===== config.mk =====
export PLATFORM = asap7
export DESIGN_NAME = count_wrap_tracker
export DESIGN_NICKNAME = d
export VERILOG_FILES = /design/src/rtl/count_wrap_tracker.sv
export SDC_FILE = /design/constraint.sdc
export NUM_CORES = 1
export LEC_CHECK = 0
export BUFFER_PORTS_ARGS = -buffer_cell BUFx3_ASAP7_75t_R
export CORE_UTILIZATION = 60
export CORNER = TC
export DETAILED_ROUTE_END_ITERATION = 8
export GPL_ROUTABILITY_DRIVEN = 0
export PLACE_DENSITY = 0.81
export SETUP_SLACK_MARGIN = 20.0
export SLEW_MARGIN = 10
export SYNTH_ARGS = -nofsm -noshare
export SYNTH_HDL_FRONTEND = slang
export SYNTH_SLANG_ARGS = --single-unit

===== constraint.sdc =====
# times in ps, capacitances in fF
create_clock -name clk -period 900 [get_ports clk]
set_clock_uncertainty 20 [all_clocks]
set_input_delay 45 -clock clk [delete_from_list [all_inputs] [get_ports clk]]
set_output_delay 45 -clock clk [all_outputs]
set_load 1 [all_outputs]

===== src/rtl/count_wrap_tracker.sv =====
// count_wrap_tracker
//   Watches the count bus of a modulo-(MAX+1) counter. Each clock the new
//   value is compared with the previous one, and the step is classified as
//   HOLD, INC, WRAP (MAX->0) or GLITCH (any other jump). WRAP and GLITCH events
//   are stamped with a free-running cycle counter and queued in a small FIFO.
//   A valid/ready consumer drains that FIFO. A saturating total of wraps is
//   also kept for software.
//
// Ports
//   clk        clock, all state on posedge
//   rst        asynchronous active-high reset
//   count      monitored counter value, sampled each posedge
//   out_valid  FIFO head record valid
//   out_ready  consumer accepts the head record this cycle
//   out_data   {type[1:0], stamp[TS_W-1:0]}; type 01=WRAP, 10=GLITCH
//   fifo_level number of queued records, 0..DEPTH
//   wrap_total saturating count of wraps since reset
//   overflow   sticky flag: a record was dropped because the FIFO was full
module count_wrap_tracker #(
    parameter int N     = 4,
    parameter int MAX   = 5,
    parameter int TS_W  = 16,
    parameter int DEPTH = 4,
    parameter int WC_W  = 8
) (
    input  logic                       clk,
    input  logic                       rst,
    input  logic [N-1:0]               count,
    output logic                       out_valid,
    input  logic                       out_ready,
    output logic [TS_W+1:0]            out_data,
    output logic [$clog2(DEPTH):0]     fifo_level,
    output logic [WC_W-1:0]            wrap_total,
    output logic                       overflow
);

    localparam int AW = $clog2(DEPTH);

    localparam logic [N-1:0]   MAX_V    = N'(MAX);
    localparam logic [N-1:0]   ONE_N    = N'(1);
    localparam logic [TS_W-1:0] ONE_TS  = TS_W'(1);
    localparam logic [AW-1:0]  ONE_P    = AW'(1);
    localparam logic [AW:0]    ONE_L    = (AW+1)'(1);
    localparam logic [AW:0]    DEPTH_L  = (AW+1)'(DEPTH);
    localparam logic [WC_W-1:0] ONE_WC  = WC_W'(1);
    localparam logic [1:0]     TYPE_WRAP   = 2'b01;
    localparam logic [1:0]     TYPE_GLITCH = 2'b10;

    logic [TS_W-1:0]  ts;
    logic [N-1:0]     prev_q;
    logic             primed;
    logic [AW-1:0]    wptr, rptr;
    logic [TS_W+1:0]  mem [DEPTH];

    logic is_hold, is_inc, is_wrap, is_glitch;
    logic push, pop, full, push_ok;

    // Step classification. Nothing is reported until one sample has been
    // taken after reset, since prev_q is not a real observation before that.
    always_comb begin
        is_hold   = (count == prev_q);
        // prev_q < MAX keeps prev_q+1 inside N bits, so no carry is lost.
        is_inc    = (prev_q < MAX_V) && (count == prev_q + ONE_N);
        is_wrap   = primed && (prev_q == MAX_V) && (count == '0);
        is_glitch = primed && !is_hold && !is_inc && !is_wrap;
    end

    assign full      = (fifo_level == DEPTH_L);
    assign out_valid = (fifo_level != '0);
    assign pop       = out_valid && out_ready;
    assign push      = is_wrap || is_glitch;
    // A pop on the same edge frees the slot the push needs.
    assign push_ok   = push && (!full || pop);

    // Gate the head so the bus reads 0 while empty, including out of reset
    // when the storage itself is not cleared.
    assign out_data  = out_valid ? mem[rptr] : '0;

    always_ff @(posedge clk or posedge rst) begin
        if (rst) begin
            ts         <= '0;
            prev_q     <= '0;
            primed     <= 1'b0;
            wptr       <= '0;
            rptr       <= '0;
            fifo_level <= '0;
            wrap_total <= '0;
            overflow   <= 1'b0;
        end else begin
            ts     <= ts + ONE_TS;
            prev_q <= count;
            primed <= 1'b1;

            if (push_ok) wptr <= wptr + ONE_P;
            if (pop)     rptr <= rptr + ONE_P;

            case ({push_ok, pop})
                2'b10:   fifo_level <= fifo_level + ONE_L;
                2'b01:   fifo_level <= fifo_level - ONE_L;
                default: fifo_level <= fifo_level;
            endcase

            // Counted even when the record itself is dropped.
            if (is_wrap && (wrap_total != '1))
                wrap_total <= wrap_total + ONE_WC;

            if (push && full && !pop)
                overflow <= 1'b1;
        end
    end

    // Record storage needs no reset: out_data is masked while empty.
    always_ff @(posedge clk) begin
        if (push_ok)
            mem[wptr] <= {(is_wrap ? TYPE_WRAP : TYPE_GLITCH), ts};
    end

endmodule


==> results.ini <==
[drt]
via_count = 4732
ant_nets = 0
drt_iter0_drc = 126
route.detailed.wl_per_inst_um = 1.77
routed_wirelength_mm = 1.24
viasPerCell = 6.79
drt_pass1_iterations = 4
drc = 0

[timing]
clock.fmax_mhz = 2170
worst_slew_pin_slew_ps = 211
slew_violations = 0
fin_crit_ps = 460
setup_viol = 0
slew_headroom = 0.342
min_period_over_period = 0.511
hold_viol = 0
hold_ws_ps = 5.14
finalSetupTns_ps = 0
timing.final.ws_setup_ps = 440
rsz0062_at_grt = false

[finish]
layout_commonest_cell = NAND2x1
num_antenna_cells = 0
final_util = 0.675
layout_common_cells = 73 x NAND2x1, 72 x DFFHQNx1, 60 x INVx1
drive_gt1_frac = 0.382
fillers = 637
nets = 617
area_delta_synth_final_pct = 10.5
final_cells = 697

[worst_setup_path]
end_kind = output pin
crit_chain = INVx1 > OA211x2 > OA21x2 > BUFx3
cp_top_family = flip-flops
worstPathArrival_ps = 395
critPathKind = reg -> out
critPathSlowestCell = DFFASRHQNx1
critPathLaunchType = register
cp.required_ps = 835
cpPeakStageDelay_ps = 119
path_buf_inv = 2
critPathMaxFanout = 20

[floorplan]
die_h_um = 13.2
dieArea_um2 = 175
rows = 41
io_pins = 38
die_x_um = 13.2
core-area_um2 = 124
start_util = 0.611

[clock_tree]
cts.reportedPaths.clkPinSlew_ps = 29
clockBufferDepth = 2
cts_setup_buffers = 0
ctsRootBufferMaster = BUFx4
cts_tree = built
ctsHtreeMaxLevel = 3
tritoncts.num_buffers = 9
clk_latency_ps = 67
cts_sinks = 109

[synth]
yosysSeqAreaShare = 0.463
synthArstFlopShare = 0.339
ys_ff_latch = 109
syn-cell-area_um2 = 75.6
synthFlopType = DFFHQNx1
synth_area_leaders = DFFHQNx1 28%, DFFASRHQNx1 19%, NAND2x1 8.5%
netlist.top_cell.by_area = DFFHQNx1
synth_area_per_cell_um2 = 0.139
netlist_instances = 545
yosysTopAreaCellShare = 0.278
ys_types = 27
ys_warn_count = 1

[grt]
grt_pass1_wl_mm = 2.05
grt_pass1_vias = 4481
grt_use_total = 0.0897
grt_max_degree = 73
grt.overflow.total = 0

[place]
dp_cells = 667
dp_slack_ps = 462
dpl.hpwl_um = 823
io_buffer_count = 37

[power]
power_density_nw_per_um2 = 7450
p_leak_uw = 0.0672
ir_drop_mv = 4.89

[run]
drv_cap = 0

[min_path]
hold_class = in -> async

[outcome]
outcome = finished, final reports clean

-- synthesized netlist by cell type, types with 5 or more instances --
library cell and number:
OR3x1 15, DFFHQNx1 72, BUFx2 35, OA211x2 37
DFFASRHQNx1 37, OAI21x1 8, XOR2x2 12, NOR2x1 6
NAND2x1 73, OR4x1 7, AO21x1 8, XNOR2x2 10
AND2x2 44, OR2x2 5, INVx1 60, AOI21x1 38
OA21x2 56
-- worst min-delay path, stage by stage --
cell	delay, ps
BUFx2	15
BUFx3	16
INVx1	6
BUFx3	48
-- metal layers --
layer	GRT usage	up-vias	wire (um)
M5	0.0305	0	31
M3	0.189	245	641
M6	0	0	0
M4	0.0244	32	112
M1	-	1886	-
M2	0.196	2569	451
M7	0	-	0
-- sequential cells by signal, summed over array words and instances (netlist names) --
register / count
ts: 16
rptr: 2
prev_q: 4
mem: 72
wptr: 2
primed: 1
wrap_total: 8
overflow: 1
fifo_level: 3
-- worst paths after layout --
check                      cells after the start  slack [ps]  startpoint            end
max                                            4         440     rptr[1]   out_data[16]
min                                            4           5         rst  wrap_total[6]
max reg2reg                                    7         454       ts[0]         ts[15]
min reg2reg                                    1          32  mem[1][17]     mem[1][17]
max in group asynchronous                      4         817         rst         ts[12]
min in group clk                               4          10    count[3]      prev_q[3]
-- power by group --
part | switching (uW) | leakage (uW) | internal (uW)
clock | 45.2 | 0.00286 | 44.7
sequential | 34.7 | 0.0224 | 219
combinational | 123 | 0.0419 | 155
total | 203 | 0.0672 | 419
-- stage by stage --
stage | area [um^2] | total power [uW]
after floorplan | 77.2 | 480
after global placement | 80.4 | 535
after detailed placement | 80.4 | 539
after CTS | 83.5 | 626
after global routing | 83.5 | 647
final | 83.5 | 622
-- timing repair --
item | 4_1_cts | 5_1_grt
hold buffers | 13 | 1
hold endpoints to repair | 41 | 2
gates resized for setup | 0 | 0
-- kinds of logic (layout without fill, tap and decap cells) --
group | after synthesis | count (layout) | share of synthesized area
simple gates | 164 | 164 | 0.195
compound gates | 151 | 151 | 0.222
flops | 109 | 109 | 0.463
buf+inv | 98 | 131 | 0.0720
xor+xnor | 22 | 22 | 0.0467
other cells | 1 | 38 | 0.000579
-- cell type report --
| class | instances | area (um^2) | area share |
|---|---|---|---|
| well taps | 82 | 2.39 | 0.0286 |
| clock buffers | 15 | 2.08 | 0.0250 |
| clock inverters | 1 | 0.0729 | 0.000873 |
| tie cells | 38 | 1.66 | 0.0199 |
| inverters | 60 | 2.62 | 0.0314 |
| multi-input cells | 337 | 35.1 | 0.420 |
| repair buffers | 55 | 4.61 | 0.0552 |
| flip-flops and latches | 109 | 35.0 | 0.419 |
No activity file was read; power rests on OpenSTA's default activity.
